[src/rtl/mesm6_uart.sv]
// UART peripheral for the MESM6 bus: TX byte FIFO, single-byte RX buffer, 4-word register map.
// Ports: clk/reset; bus side i_addr/i_read/i_write/i_data -> o_data/o_done; irq to mmu; uart_rx/uart_tx serial.
// Bus latency one clock (o_done held until request drops); TX writes to a full FIFO are dropped.
module mesm6_uart #(
   parameter int DEFAULT_DIV = 87,
   parameter int FIFO_DEPTH  = 8
) (
   input  logic        clk,
   input  logic        reset,
   output logic        irq,
   input  logic [14:0] i_addr,
   input  logic        i_read,
   input  logic        i_write,
   input  logic [47:0] i_data,
   output logic [47:0] o_data,
   output logic        o_done,
   input  logic        uart_rx,
   output logic        uart_tx
);
   localparam int AW = $clog2(FIFO_DEPTH);
   localparam int CW = AW + 1;

   typedef enum logic {B_IDLE, B_ACK} bus_t;
   typedef enum logic [1:0] {T_IDLE, T_START, T_DATA, T_STOP} tx_t;
   typedef enum logic [2:0] {R_IDLE, R_START, R_DATA, R_STOP, R_WAIT} rx_t;

   // ---------------- bus FSM ----------------
   bus_t bus_q, bus_d;
   logic [1:0] addr;
   logic       req, wr, rd;
   logic       data_wr, data_rd, stat_rd;

   assign addr    = i_addr[1:0];
   assign req     = (bus_q == B_IDLE) && (i_read || i_write);
   assign wr      = req && i_write;
   assign rd      = req && i_read && !i_write;   // read+write together counts as a write
   assign data_wr = wr && (addr == 2'd0);
   assign data_rd = rd && (addr == 2'd0);
   assign stat_rd = rd && (addr == 2'd1);

   always_ff @(posedge clk or posedge reset)
      if (reset) bus_q <= B_IDLE;
      else       bus_q <= bus_d;

   always_comb begin
      bus_d = bus_q;
      case (bus_q)
         B_IDLE: if (i_read || i_write) bus_d = B_ACK;
         B_ACK:  if (!i_read && !i_write) bus_d = B_IDLE;
         default: bus_d = B_IDLE;
      endcase
   end

   always_comb o_done = (bus_q == B_ACK);

   // ---------------- registers ----------------
   logic [15:0] div_q;
   logic [1:0]  ie_q;
   logic [7:0]  rx_byte;
   logic        rx_valid, overrun, frame_err;

   always_ff @(posedge clk or posedge reset)
      if (reset) begin
         div_q <= 16'(DEFAULT_DIV);
         ie_q  <= 2'b00;
      end else if (wr) begin
         if (addr == 2'd2) div_q <= (i_data[15:0] < 16'd4) ? 16'd4 : i_data[15:0];
         if (addr == 2'd3) ie_q  <= i_data[1:0];
      end

   // ---------------- TX FIFO ----------------
   logic [7:0]    fifo_mem [FIFO_DEPTH];
   logic [AW-1:0] wp, rp;
   logic [CW-1:0] cnt;
   logic          tx_empty, tx_full, tx_pop, push;

   assign tx_empty = (cnt == '0);
   assign tx_full  = (cnt == CW'(FIFO_DEPTH));
   assign push     = data_wr && (!tx_full || tx_pop);   // pop frees the slot this same cycle

   always_ff @(posedge clk)
      if (push) fifo_mem[wp] <= i_data[7:0];

   always_ff @(posedge clk or posedge reset)
      if (reset) begin
         wp  <= '0;
         rp  <= '0;
         cnt <= '0;
      end else begin
         if (push)   wp <= wp + 1'b1;
         if (tx_pop) rp <= rp + 1'b1;
         cnt <= cnt + CW'(push) - CW'(tx_pop);
      end

   // ---------------- TX FSM ----------------
   tx_t         tx_q, tx_d;
   logic [15:0] tx_div, tx_cnt;
   logic [7:0]  tx_sh;
   logic [2:0]  tx_bit;
   logic        tx_tick, tx_busy;

   assign tx_tick = (tx_cnt == tx_div - 16'd1);
   // Pop at idle, or at the end of a stop bit so frames run back to back.
   assign tx_pop  = !tx_empty && ((tx_q == T_IDLE) || ((tx_q == T_STOP) && tx_tick));

   always_ff @(posedge clk or posedge reset)
      if (reset) tx_q <= T_IDLE;
      else       tx_q <= tx_d;

   always_comb begin
      tx_d = tx_q;
      case (tx_q)
         T_IDLE:  if (tx_pop) tx_d = T_START;
         T_START: if (tx_tick) tx_d = T_DATA;
         T_DATA:  if (tx_tick && tx_bit == 3'd7) tx_d = T_STOP;
         T_STOP:  if (tx_tick) tx_d = tx_pop ? T_START : T_IDLE;
         default: tx_d = T_IDLE;
      endcase
   end

   always_comb begin
      tx_busy = (tx_q != T_IDLE);
      uart_tx = 1'b1;
      if (tx_q == T_START)     uart_tx = 1'b0;
      else if (tx_q == T_DATA) uart_tx = tx_sh[0];
   end

   always_ff @(posedge clk or posedge reset)
      if (reset) begin
         tx_div <= 16'(DEFAULT_DIV);
         tx_cnt <= '0;
         tx_sh  <= '0;
         tx_bit <= '0;
      end else if (tx_pop) begin
         tx_sh  <= fifo_mem[rp];
         tx_div <= div_q;
         tx_cnt <= '0;
         tx_bit <= '0;
      end else if (tx_q != T_IDLE) begin
         if (tx_tick) begin
            tx_cnt <= '0;
            if (tx_q == T_DATA) begin
               tx_sh  <= tx_sh >> 1;
               tx_bit <= tx_bit + 3'd1;
            end
         end else begin
            tx_cnt <= tx_cnt + 16'd1;
         end
      end

   // ---------------- RX ----------------
   rx_t         rx_q, rx_d;
   logic        rx_s1, rx_s2, rx_prev;
   logic [15:0] rx_div, rx_cnt, rx_target;
   logic [7:0]  rx_sh;
   logic [2:0]  rx_bit;
   logic        rx_tick, rx_done;

   always_ff @(posedge clk or posedge reset)
      if (reset) {rx_s1, rx_s2, rx_prev} <= 3'b111;
      else       {rx_s1, rx_s2, rx_prev} <= {uart_rx, rx_s1, rx_s2};

   // Start bit is checked half a period in; later bits a full period apart.
   assign rx_target = (rx_q == R_START) ? (rx_div >> 1) - 16'd1 : rx_div - 16'd1;
   assign rx_tick   = (rx_cnt == rx_target);

   always_ff @(posedge clk or posedge reset)
      if (reset) rx_q <= R_IDLE;
      else       rx_q <= rx_d;

   always_comb begin
      rx_d = rx_q;
      case (rx_q)
         R_IDLE:  if (rx_prev && !rx_s2) rx_d = R_START;
         R_START: if (rx_tick) rx_d = rx_s2 ? R_IDLE : R_DATA;
         R_DATA:  if (rx_tick && rx_bit == 3'd7) rx_d = R_STOP;
         R_STOP:  if (rx_tick) rx_d = rx_s2 ? R_IDLE : R_WAIT;
         R_WAIT:  if (rx_s2) rx_d = R_IDLE;
         default: rx_d = R_IDLE;
      endcase
   end

   always_comb rx_done = (rx_q == R_STOP) && rx_tick;

   always_ff @(posedge clk or posedge reset)
      if (reset) begin
         rx_div <= 16'(DEFAULT_DIV);
         rx_cnt <= '0;
         rx_sh  <= '0;
         rx_bit <= '0;
      end else if (rx_q == R_IDLE) begin
         rx_div <= div_q;
         rx_cnt <= '0;
         rx_bit <= '0;
      end else if (rx_q != R_WAIT) begin
         if (rx_tick) begin
            rx_cnt <= '0;
            if (rx_q == R_DATA) begin
               rx_sh  <= {rx_s2, rx_sh[7:1]};
               rx_bit <= rx_bit + 3'd1;
            end
         end else begin
            rx_cnt <= rx_cnt + 16'd1;
         end
      end

   // A DATA read in the completion cycle frees the buffer, so the new byte lands without overrun.
   always_ff @(posedge clk or posedge reset)
      if (reset) begin
         rx_byte   <= '0;
         rx_valid  <= 1'b0;
         overrun   <= 1'b0;
         frame_err <= 1'b0;
      end else begin
         if (stat_rd) begin
            overrun   <= 1'b0;
            frame_err <= 1'b0;
         end
         if (data_rd) rx_valid <= 1'b0;
         if (rx_done) begin
            if (rx_valid && !data_rd) overrun <= 1'b1;
            else begin
               rx_byte  <= rx_sh;
               rx_valid <= 1'b1;
            end
            if (!rx_s2) frame_err <= 1'b1;
         end
      end

   // ---------------- read data / irq ----------------
   logic [47:0] rd_mux;
   always_comb begin
      rd_mux = '0;
      case (addr)
         2'd0: rd_mux = rx_valid ? {40'd0, rx_byte} : 48'd0;
         2'd1: rd_mux = {32'd0, 8'(cnt), 2'b00, frame_err, overrun, tx_busy, rx_valid, tx_full, tx_empty};
         2'd2: rd_mux = {32'd0, div_q};
         default: rd_mux = {46'd0, ie_q};
      endcase
   end

   always_ff @(posedge clk or posedge reset)
      if (reset) begin
         o_data <= '0;
         irq    <= 1'b0;
      end else begin
         if (req) o_data <= rd ? rd_mux : 48'd0;
         irq <= (ie_q[0] && rx_valid) || (ie_q[1] && tx_empty && !tx_busy);
      end

   logic unused_bits;
   assign unused_bits = ^{i_addr[14:2], i_data[47:16]};
endmodule

[config.mk]
export PLATFORM = asap7
export DESIGN_NAME = mesm6_uart
export DESIGN_NICKNAME = d
export VERILOG_FILES = /design/src/rtl/mesm6_uart.sv
export SDC_FILE = /design/constraint.sdc
export NUM_CORES = 1
export LEC_CHECK = 0
export ABC_AREA = 1
export BUFFER_PORTS_ARGS = -buffer_cell BUFx3_ASAP7_75t_R
export CAP_MARGIN = 20
export CORE_ASPECT_RATIO = 1.75
export CORE_MARGIN = 1.2
export CORE_UTILIZATION = 55
export CORNER = BC
export CTS_BUF_LIST = BUFx8_ASAP7_75t_R
export DETAILED_ROUTE_END_ITERATION = 7
export PLACE_DENSITY = 0.77
export SLEW_MARGIN = 20
export SYNTH_ARGS = -nofsm -noshare
export SYNTH_HDL_FRONTEND = slang
export SYNTH_SLANG_ARGS = --single-unit
[constraint.sdc]
# times in ps, capacitances in fF
create_clock -name clk -period 730 [get_ports clk]
set_input_delay 219 -clock clk [delete_from_list [all_inputs] [get_ports clk]]
set_output_delay 219 -clock clk [all_outputs]
set_load 5 [all_outputs]
Word-level counts from Yosys, hierarchy flattened
Memories as Yosys holds them, arrays and structs flattened.
Index checks and enable logic that the tools add are counted.
W data, S select, Z words.

word-level totals
  input bits = 68
  word-level logic and storage cells = 168
  output and inout bits = 51
  RAM bits = 64
  memories kept = 1
  bits in registers = 183

memories
  memory    depth  bits a word  rd ports  clocked after memory_dff  write ports  line  text
  fifo_mem  8      8            1         0                         1            72    logic [7:0] fifo_mem [FIFO_DEPTH];

operators by class
  magnitude comparators = 1
  bitwise logic cells = 3
  multiplexer cells = 53
  reductions and logical operators = 49
  $add $sub $neg = 11
  eq/ne operators = 25

operators by type and width
  kind                     count
  $mux W16                 8
  $mux W48                 1
  $pmux W16 S3             1
  $mux W3                  14
  $mux W8                  5
  $add A16 B1 Y16 const B  2
  $eq A16 B16 Y1           2
  $sub A16 B1 Y16 const B  2
  $logic_and A1 B1 Y1      19
  $ne A2 B2 Y1 const B     9
  $lt A16 B3 Y1 const B    1
  $mux W1                  16
  $sub A15 B1 Y16 const B  1
  $pmux W3 S5              1
  $reduce_bool A2 Y1       7
  $add A3 B1 Y3 const B    4
  $mux W2                  5
  $eq A3 B3 Y1 const B     3
  $eq A2 B2 Y1 const B     4
  $pmux W2 S4              1
  $reduce_and A4 Y1        2
  $logic_not A1 Y1         7
  $eq A3 B2 Y1 const B     2
  $reduce_and A2 Y1        3
  14 further kinds         22

Logic depth before layout (Yosys ltp)
Gate-level depths: netlist of the first run.

  word-level depth = 9
  gate-level depth with buffers = 19
  depth with buffers taken out = 18

Worst setup path before layout of the first run
No wires, ideal clock.

  path kind = input to register
  start point = input port i_write
  end point = memory fifo_mem[1][7]
  data arrival time = 394.0 ps
  setup time = 11.8 ps
  setup slack = 324.2 ps
  cell stages on the path = 9
  required time = 718.2 ps
  cells stage by stage = AND2x2 > AND2x2 > INVx1 > AO21x1 > NOR2x1 > NAND2x1 > BUFx3 > NAND2x1 > OAI21x1

between the ends
  cells in the longest elaborated chain, start to end = 7

ends and longest elaborated chain
  item                               line  text
  from (decl)                        13    input logic i_write,
  $logic_or A1 B1 Y1                 34    assign req = (bus_q == B_IDLE) && (i_read || i_write);
  $logic_and A1 B1 Y1                34
  $logic_and A1 B1 Y1 (*)            35    assign wr = req && i_write;
  $logic_and A1 B1 Y1 (*)            37    assign data_wr = wr && (addr == 2'd0);
  $logic_and A1 B1 Y1 (*)            79    assign push = data_wr && (!tx_full || tx_pop);
  $mux W1 (*)                        82    if (push) fifo_mem[wp] <= i_data[7:0];
  $mux W1 (not written as such) (*)  82
  to (decl)                          72

Every way passes the cells marked *; elsewhere a longest branch is shown, timed or not.

Final worst setup path of the first run
  start point = register tx_div[0]
  end point = memory fifo_mem[1][2]

between the ends
  cells in the longest elaborated chain, start to end = 9

ends and longest elaborated chain
  item                           line  text
  from (decl)                    97    logic [15:0] tx_div, tx_cnt;
  from (signal assigned)         130   tx_div <= 16'(DEFAULT_DIV);
  from (signal assigned)         136   tx_div <= div_q;
  $sub A16 B1 Y16                102   assign tx_tick = (tx_cnt == tx_div - 16'd1);
  $eq A16 B16 Y1                 102
  $logic_and A1 B1 Y1            104   assign tx_pop = !tx_empty && ((tx_q == T_IDLE) || ((tx_q == T_STOP) && tx_tick));
  $logic_or A1 B1 Y1             104
  $logic_and A1 B1 Y1            104
  $logic_or A1 B1 Y1             79
  $logic_and A1 B1 Y1            79
  $mux W1                        82
  $mux W1 (not written as such)  82

Every way passes these cells.

==> metrics.txt, run 1 <==
cts bufs inserted=24; Max-slew headroom=30.71%; CP peak stage delay=85 ps; GR Overflow Total=0; Post-synth ARST share=70.23%; worst min path class=reg -> reg; crit-path leading delay family=simple AND/OR/NAND/NOR gates; Post-Synthesis Cells=1,355; clk root buf=BUFx8; Setup TNS=0 ps; endpoint class of the critical path=register; first-pass GRT wire length=5318 um; dpl cell area=around 190 um2; drt drc=0; Detailed Route WL=3332 um; chip width=16.05 um; busiest grt layer=M3; Final Hold Fails=0; initial core utilization=56.11%; Startpoint Class=register; CTS sink count=215; Hold-fix buffers, CTS=0; 1st-pass router iterations=4; post-DP HPWL=2498 um; Worst R2R Start=tx_div[0]; crit path buf inv count=1; PostCTS Resize Cnt=0; fin cells=1,724; Top cell by count, worst path=NAND2x1; GRT M3 Usage=21.84%; Ports=119; DIE HEIGHT=26.29 um; largest net degree at the start of global routing=48; Iter 0 DRT Violations=about 270; max-slew violation count=0; sequential-to-total area share from yosys stat=a little over two fifths; via count=11,630; Cell Area, Synth=179.4 um2; #FFs+latches synth=about 220; fill count=1,758; Syn Area/Cell=about 0.13 um2; critical path, cell by cell=AND3x1, NAND2x1, INVx1, AND3x1, XNOR2x2, NOR2x1, NOR2x1, NAND3x1, OAI21x1, NAND2x1, AO21x1, NOR2x1, NAND2x1, NAND2x1, OAI21x1; Setup Skew=approximately 5.3 ps; Clock Latency Late Sink=roughly 63 ps; crit path max fanout=16; # diodes=0; setup bufs post-CTS=0; commonest non-fill, non-tap cells in the layout=INVx1 (224), NAND2x1 (171), AO21x1 (165); number of global-route vias before repair=10,740; hold_sp=rx_s1; pre-CTS WS=244.0 ps; die area=approximately 420 um2; H-tree depth=1; CTS tree=done; worst slew pin tran=between 200 and 250 ps; grt M2 use=20.25%; Area Growth Syn to Fin=9.836%; Synth Flop Type=DFFASRHQNx1; IO buf count=41; status=completed; Rows=between 80 and 90; share of cells above drive strength 1=14.84%; WP data required=about 780 ps; dpl cells=1,680; YS warnings=1; Final nets=1,601; Fmax=2036 MHz; core region area=around 320 um2; RSZ-0062 raised after global routing=no; crit path DAT=538 ps; period utilization=67.28%; Tmin final=491.1 ps; clk slew on worst S/H paths=around 13 ps; Pwr Density=approximately 8000 mW/mm2; Yosys cell types=41; crit path kind=reg -> reg; wire per inst=1.933 um; GRT M4 Usage=1.524%; slowest stage cell, crit path=NAND2x1; peak supply drop=2.523 mV; commonest non-fill, non-tap cell in the layout=INVx1; CP startpoint=tx_div[0]; Clock Path Buffers=3; final worst slack=around 240 ps; Leak=approximately 0.11 uW; post-route ant nets=0; post-layout instance area=197.0 um2; Tot GR Track Use=9.500%; count of final setup violators=0; max-cap violations=0; Final GP Congestion=0.6047; vias per cell=approximately 6.7
report_power, final:
part / internal [uW] / switching [uW]
Combinational: 307 / 384
Sequential: 479 / 63.0
Clock: 190 / 162
Total: 976 / 609
Yosys cell counts, types with 5 or more instances:
cell | count | area [um2]
OA211x2 | 11 | 1.283
INVx1 | 216 | 9.448
AO221x1 | 6 | 0.8748
NOR3x1 | 7 | 1.123
DFFHQNx1 | 64 | 18.66
NOR2x1 | 120 | 10.50
OR2x2 | 5 | 0.4374
XOR2x2 | 55 | 8.821
BUFx2 | 71 | 5.176
AOI211x1 | 8 | 1.400
AO21x1 | 165 | 14.43
AO22x1 | 7 | 0.9185
AO32x1 | 14 | 1.633
DFFASRHQNx1 | 151 | 57.24
AOI21x1 | 21 | 2.449
OAI21x1 | 93 | 10.85
AND3x1 | 44 | 3.849
OA21x2 | 22 | 2.245
OR4x1 | 9 | 0.9185
NAND3x1 | 15 | 2.406
NAND2x1 | 171 | 14.96
XNOR2x2 | 17 | 2.726
AND2x2 | 25 | 2.187
worst paths after layout:
| path | slack (ps) | depth (start not counted) | to |
|---|---|---|---|
| max in group asynchronous | 445 | 3 | tx_div[6] |
| max reg2reg | 239 | 15 | fifo_mem[1][2] |
| min reg2reg | 31 | 1 | rx_s2 |
| min in group asynchronous | 173 | 2 | o_data[6] |
| max | 239 | 15 | fifo_mem[1][2] |
| min | 31 | 1 | rx_s2 |
layer usage:
metal	share of wire [%]	routed length, um
M7	0	0
M2	34	1145
M4	8.3	276
M6	0	0
M5	2.7	89
M3	55	1820
layout make-up:
type | instances | area [um2] | area share [%]
multi-input combinational | 844 | 88.14 | 44.74
sequential | 215 | 75.90 | 38.53
inverter | 218 | 9.594 | 4.870
tie | 183 | 8.004 | 4.063
clock buffer | 30 | 5.249 | 2.664
tap | 174 | 5.074 | 2.575
timing repair buffer | 46 | 4.316 | 2.191
clock inverter | 14 | 0.7290 | 0.3700
sequential cells by signal (all words and copies together) (netlist names), 4 cells and up:
register and count:
fifo_mem 64, div_q 16, o_data 16, rx_cnt 16, rx_div 16, tx_cnt 16, tx_div 16, rx_byte 8
rx_sh 8, tx_sh 8, cnt 4
kinds of logic (layout without fill, tap and decap cells):
group | count (synthesis) | in the layout | synth area share [%]
and+or+nand+nor | 417 | 417 | 21.88
AOI/OAI and AO/OA | 353 | 353 | 20.61
buffers and inverters | 294 | 308 | 8.495
DFF | 215 | 215 | 42.32
xor gates and xnor gates | 73 | 73 | 6.536
other | 2 | 183 | 0.04877
adders and majority gates | 1 | 1 | 0.1138
through the flow:
| stage | hold WS, ps | total power, uW | utilization (%) |
|---|---|---|---|
| 2_1_floorplan | 30.83 | 1192 | - |
| 5_1_grt | 32.57 | 1637 | 61.63 |
| 3_5_place_dp | 31.22 | 1242 | 59.76 |
| 4_1_cts | 31.41 | 1589 | 61.63 |
| 6_report | 31.32 | 1586 | 61.63 |
| 3_3_place_gp | 30.96 | 1234 | 59.66 |
No activity file was read; power rests on OpenSTA's default activity.
==> run 2, diff against run 1 <==
--- a/config.mk
+++ b/config.mk
@@ -14,7 +14,7 @@
 export CORNER = BC
 export CTS_BUF_LIST = BUFx8_ASAP7_75t_R
 export DETAILED_ROUTE_END_ITERATION = 7
-export PLACE_DENSITY = 0.77
+export PLACE_DENSITY = 0.8
 export SLEW_MARGIN = 20
 export SYNTH_ARGS = -nofsm -noshare
 export SYNTH_HDL_FRONTEND = slang
==> constraint.sdc (replaced) <==
# times in ps, capacitances in fF
create_clock -name clk -period 430 [get_ports clk]
set_input_delay 129 -clock clk [delete_from_list [all_inputs] [get_ports clk]]
set_output_delay 129 -clock clk [all_outputs]
set_load 5 [all_outputs]
==> run 2 against run 1 <==
Against the previous run: final cell count up 1.3%; hold slack better by 0.31 ps; first-iteration DRC count up 1.8%; design area up 0.76%; via count up 1.1%; non-clock buffer count up 23; clock power up 61%; combinational power up 72%; critical endpoint is now rx_sh[1]; setup slack worse by 220 ps; sequential power up 68%; core utilization up 0.47 points.
==> metrics.txt, run 2 (synthesis gave the netlist of run 1 again) <==
share of cells above drive strength 1=between 10% and 20%; initial core utilization=56.11%; Leak=0.1077 uW; max reg flops=64; Fmax=2442 MHz; hold path cells=1; commonest non-fill, non-tap cells in the layout=INVx1 (224), NAND2x1 (171), AO21x1 (165); core region area=319.7 um2; Max-slew headroom=50.15%; die area=422.0 um2; max-cap violations=0; crit path kind=reg -> reg; Worst R2R Start=rx_q[0]; Startpoint Class=register; endpoint class of the critical path=register; Clock Path Buffers=3; hold_sp=rx_s1; r2r setup slk=20 ps; max-slew violation count=0; Setup TNS=0 ps; chip width=16.05 um; post-route ant nets=0; dpl cell area=192.9 um2; R2R cell count=17; worst min path class=reg -> reg; Rows=87; Final Hold Fails=0; Switch Pwr=1038 uW; clk root buf=BUFx8; GR Overflow Total=0; number of global-route vias before repair=10,930; peak supply drop=4.864 mV; fill count=approximately 1,700; count of final setup violators=0; DIE HEIGHT=26.29 um; CTS tree=done; status=completed; largest net degree at the start of global routing=59; WP data required=478 ps; r2r endpoint=rx_sh[1]; RSZ-0062 raised after global routing=no; Tmin final=409.6 ps; Sw Share=38.85%; drt drc=0; crit path DAT=458 ps; worst slew pin tran=~160 ps; wire per inst=1.913 um; # diodes=0; CTS sink count=215; Hold-fix buffers, CTS=0; Pwr Density=13,460 mW/mm2; crit path max fanout=16; post-DP HPWL=about 2500 um; H-tree depth=1; setup bufs post-CTS=0; share of power burned in registers=about a third; clock share of power=21.2%; Setup Skew=4.507 ps; Final nets=1,624; Area Growth Syn to Fin=10.67%; Final GP Congestion=~0.60; Iter 0 DRT Violations=277; period utilization=between 90% and 100%; Ports=roughly 120; cts bufs inserted=24; via count=11,760; Tot GR Track Use=under 10%; first-pass GRT wire length=around 5400 um; most flop-heavy register=fifo_mem; clk slew on worst S/H paths=12 ps; commonest non-fill, non-tap cell in the layout=INVx1; Combinational Power Share=44.6%; post-layout instance area=198.5 um2; PostCTS Resize Cnt=0; Internal Power=1634 uW; Clock Latency Late Sink=about 63 ps; 1st-pass router iterations=4; Detailed Route WL=between 3000 and 4000 um; vias per cell=between 6 and 7; hold endpoint=rx_s2; IO buf count=41
run 2: routing by layer:
| metal | GRT usage (%) | part of all wire [%] | vias up | wire length, um |
|---|---|---|---|---|
| M1 | - | - | 4529 | - |
| M2 | 20.41 | 33 | 6528 | 1104 |
| M3 | 22.16 | 55 | 628 | 1844 |
| M4 | 1.597 | 9.3 | 78 | 309 |
| M5 | 2.006 | 2.5 | 0 | 82 |
| M6 | 0 | 0 | 0 | 0 |
| M7 | 0 | 0 | - | 0 |
run 2: stage by stage:
stage          setup WS [ps]  hold WS [ps]  util, %  total power [uW]  std cells
2_1_floorplan          58.05         30.83        -              2021       1536
3_3_place_gp           31.15         30.90    60.35              2101       1703
6_report               20.42         31.63    62.10              2672       1746
5_1_grt                4.995         33.37    62.10              2762       1746
4_1_cts                23.97         31.80    62.10              2677       1746
3_5_place_dp           28.66         31.52    60.35              2118       1703
run 2: power by group through the flow:
stage | Sequential (uW) | Combinational, uW | Clock [uW]
global placement | 928 | 1170 | 0
global route | 921 | 1250 | 596
floorplan | 920 | 1100 | 0
CTS | 914 | 1190 | 571
finish | 913 | 1190 | 567
detailed placement | 930 | 1190 | 0
run 2: critical path: stages, from the launching register on:
cell,delay (ps)
DFFASRHQNx1,56
INVx2,10
NAND2x1,13
NOR2x2,30
AOI211x1,41
NAND2x2,31
NOR2x2,21
NAND3x2,15
XOR2x2,25
XOR2x1,18
NAND2x1,13
NOR2x2,13
NAND3x2,23
INVx1,12
NAND2x1,10
BUFx3,28
NAND2x1,13
OAI21x1,8
run 2: final cells by class:
type                    count  area [um2]  share of cell area [%]
clock buffers              27       4.724                   2.380
clock inverters            16      0.8602                  0.4333
inverters                 218       9.594                   4.833
multi-input cells         844       88.14                   44.40
flip-flops and latches    215       75.90                   38.24
well taps                 174       5.074                   2.556
tie cells                 183       8.004                   4.032
repair buffers             69       6.211                   3.129
run 2: worst max path at each step:
stage | start | endpoint | slack (ps) | cells past startpoint
final | rx_q[0] | rx_sh[1] | 20 | 17
after CTS | rx_q[0] | rx_sh[1] | 24 | 17
after floorplan | rx_q[0] | rx_sh[7] | 58 | 17
after global placement | rx_q[0] | rx_sh[0] | 31 | 17
after global routing | rx_q[0] | rx_sh[1] | 5 | 17
after detailed placement | rx_q[0] | rx_sh[1] | 29 | 17
==> run 3, diff against run 2 <==
--- a/config.mk
+++ b/config.mk
@@ -7,15 +7,16 @@
 export LEC_CHECK = 0
 export ABC_AREA = 1
 export BUFFER_PORTS_ARGS = -buffer_cell BUFx3_ASAP7_75t_R
-export CAP_MARGIN = 20
+export CAP_MARGIN = 25
 export CORE_ASPECT_RATIO = 1.75
 export CORE_MARGIN = 1.2
-export CORE_UTILIZATION = 55
+export CORE_UTILIZATION = 44
 export CORNER = BC
 export CTS_BUF_LIST = BUFx8_ASAP7_75t_R
 export DETAILED_ROUTE_END_ITERATION = 7
-export PLACE_DENSITY = 0.8
+export PLACE_DENSITY = 0.67
 export SLEW_MARGIN = 20
 export SYNTH_ARGS = -nofsm -noshare
 export SYNTH_HDL_FRONTEND = slang
 export SYNTH_SLANG_ARGS = --single-unit
+export TNS_END_PERCENT = 100
==> run 3 against run 2 <==
Against the previous run: critical path depth is the same; wire length is 6.0% higher; via count fell by 0.88%; clock skew up 0.086 ps; first-iteration DRC count down 30%; sequential power about the same; critical path type unchanged; setup slack worse by 2.4 ps; final cell count is 1.6% higher; power is 1.4% higher.
==> metrics.txt, run 3 (synthesis gave the netlist of run 1 again) <==
status=completed; initial core utilization=44.67%; Final nets=between 1,500 and 2,000; slowest stage cell, crit path=DFFASRHQNx1; DRT M2 WL=1228 um; CP peak stage delay=56 ps; Startpoint Class=register; Pwr Density=about 14,000 mW/mm2; commonest non-fill, non-tap cells in the layout=INVx1 (222), NAND2x1 (171), AO21x1 (165); clk root buf=BUFx8; Final GP Congestion=0.5626; clk slew on worst S/H paths=13 ps; crit path max fanout=16; peak supply drop=5.509 mV; wire per inst=1.995 um; CP startpoint=rx_q[0]; CP endpoint=rx_sh[2]; hold_sp=rx_s1; Hold-fix buffers, CTS=0; chip width=roughly 18 um; Ports=119; DR WL M3=1955 um; die area=514.1 um2; Setup Skew=4.593 ps; WL M4=around 280 um; commonest non-fill, non-tap cell in the layout=INVx1; critical path, cell by cell=INVx2, NAND2x1, NOR2x2, AOI211x1, NAND2x2, NOR2x2, NAND3x2, XOR2x2, XOR2x1, NAND2x1, NOR2x2, NAND3x2, INVx1, NAND2x1, BUFx3, NAND2x1, OAI21x1; Iter 0 DRT Violations=roughly 190; largest net degree at the start of global routing=60; crit path DAT=460 ps; # diodes=0; Fmax=about 2400 MHz; 1st-pass router iterations=4; WP data required=478 ps; first-pass GRT wire length=5568 um; Area Growth Syn to Fin=11.58%; Tmin final=412.0 ps; via count=11,660; core region area=401.5 um2; CTS sink count=215; RSZ-0062 raised after global routing=no; period utilization=a little over nine tenths; endpoint class of the critical path=register; IO buf count=41; fill count=roughly 2,100; Setup TNS=0 ps; Top cell by count, worst path=NAND2x1; Clock Latency Late Sink=~64 ps; post-DP HPWL=2658 um; Max-slew headroom=34.09%; setup bufs post-CTS=0; r2r endpoint=rx_sh[2]; R2R cell count=17; max-cap violations=0; hold_ws=between 30 and 40 ps; vias per cell=6.573; Clock Path Buffers=3; number of global-route vias before repair=10,920; GR Overflow Total=0; worst min path class=reg -> reg; cts bufs inserted=24; CTS tree=done; share of cells above drive strength 1=16.48%; count of final setup violators=0; Rows=roughly 100; H-tree depth=1; most flop-heavy register=fifo_mem; max-slew violation count=0; worst slew pin tran=210.9 ps; drt drc=0; DIE HEIGHT=29.11 um; crit path kind=reg -> reg; Leak=0.1090 uW; Detailed Route WL=about 3500 um; Final Hold Fails=0; Worst R2R Start=rx_q[0]; post-route ant nets=0; Tot GR Track Use=8.295%; r2r setup slk=about 18 ps; max reg flops=64; Top Layer Used=M5; PostCTS Resize Cnt=0
[run 3: cell types whose count changed in the layout (fill, tap and decap cells not counted), sizes merged]
cell	delta
BUF	+9
INV	-3
[run 3: worst min path at each step]
stage / cells after the start / slack (ps) / endpoint
final: 1 / 31 / rx_s2
after global routing: 1 / 32 / rx_s2
after CTS: 1 / 32 / rx_s2
after detailed placement: 1 / 31 / rx_s2
after global placement: 1 / 31 / rx_s2
after floorplan: 1 / 31 / rx_s2
[run 3: area by class of cell]
cell class / instances / area (um2) / share of cell area, %
tie: 183 / 8.004 / 4.000
sequential: 215 / 75.90 / 37.93
timing repair buffer: 74 / 6.648 / 3.322
clock inverter: 13 / 0.6998 / 0.3497
inverter: 218 / 9.594 / 4.794
clock buffer: 31 / 5.424 / 2.710
tap: 196 / 5.715 / 2.856
multi-input combinational: 844 / 88.14 / 44.04
[run 3: worst max-delay path, delay by kind of cell (launching register included)]
| kind | cells | cell delay [ps] |
|---|---|---|
| compound gates | 2 | 49 |
| buf+inv | 3 | 50 |
| flops | 1 | 56 |
| xor+xnor | 2 | 43 |
| simple gates | 10 | 180 |
[run 3: report_power, final]
group	internal [uW]	switching (uW)	leakage (uW)
combinational	524	663	0.0782
clock	333	277	0.00508
sequential	814	99.1	0.0258
[run 3: through the flow]
step	setup slack [ps]	utilization, %	cell area (um2)	instances	total power [uW]
5_1_grt	2.699	49.84	200.1	1774	2803
4_1_cts	19.46	49.84	200.1	1774	2721
6_report	18.01	49.84	200.1	1774	2710
3_5_place_dp	23.78	48.32	194.0	1730	2117
2_1_floorplan	58.05	-	187.3	1536	2021
3_3_place_gp	26.73	48.32	194.0	1730	2104
[run 3: routing by layer]
| layer | track usage (%) | vias up |
|---|---|---|
| M1 | - | 4540 |
| M6 | 0 | 0 |
| M2 | 17.38 | 6578 |
| M7 | 0 | - |
| M5 | 1.581 | 0 |
| M4 | 1.681 | 64 |
| M3 | 19.17 | 478 |
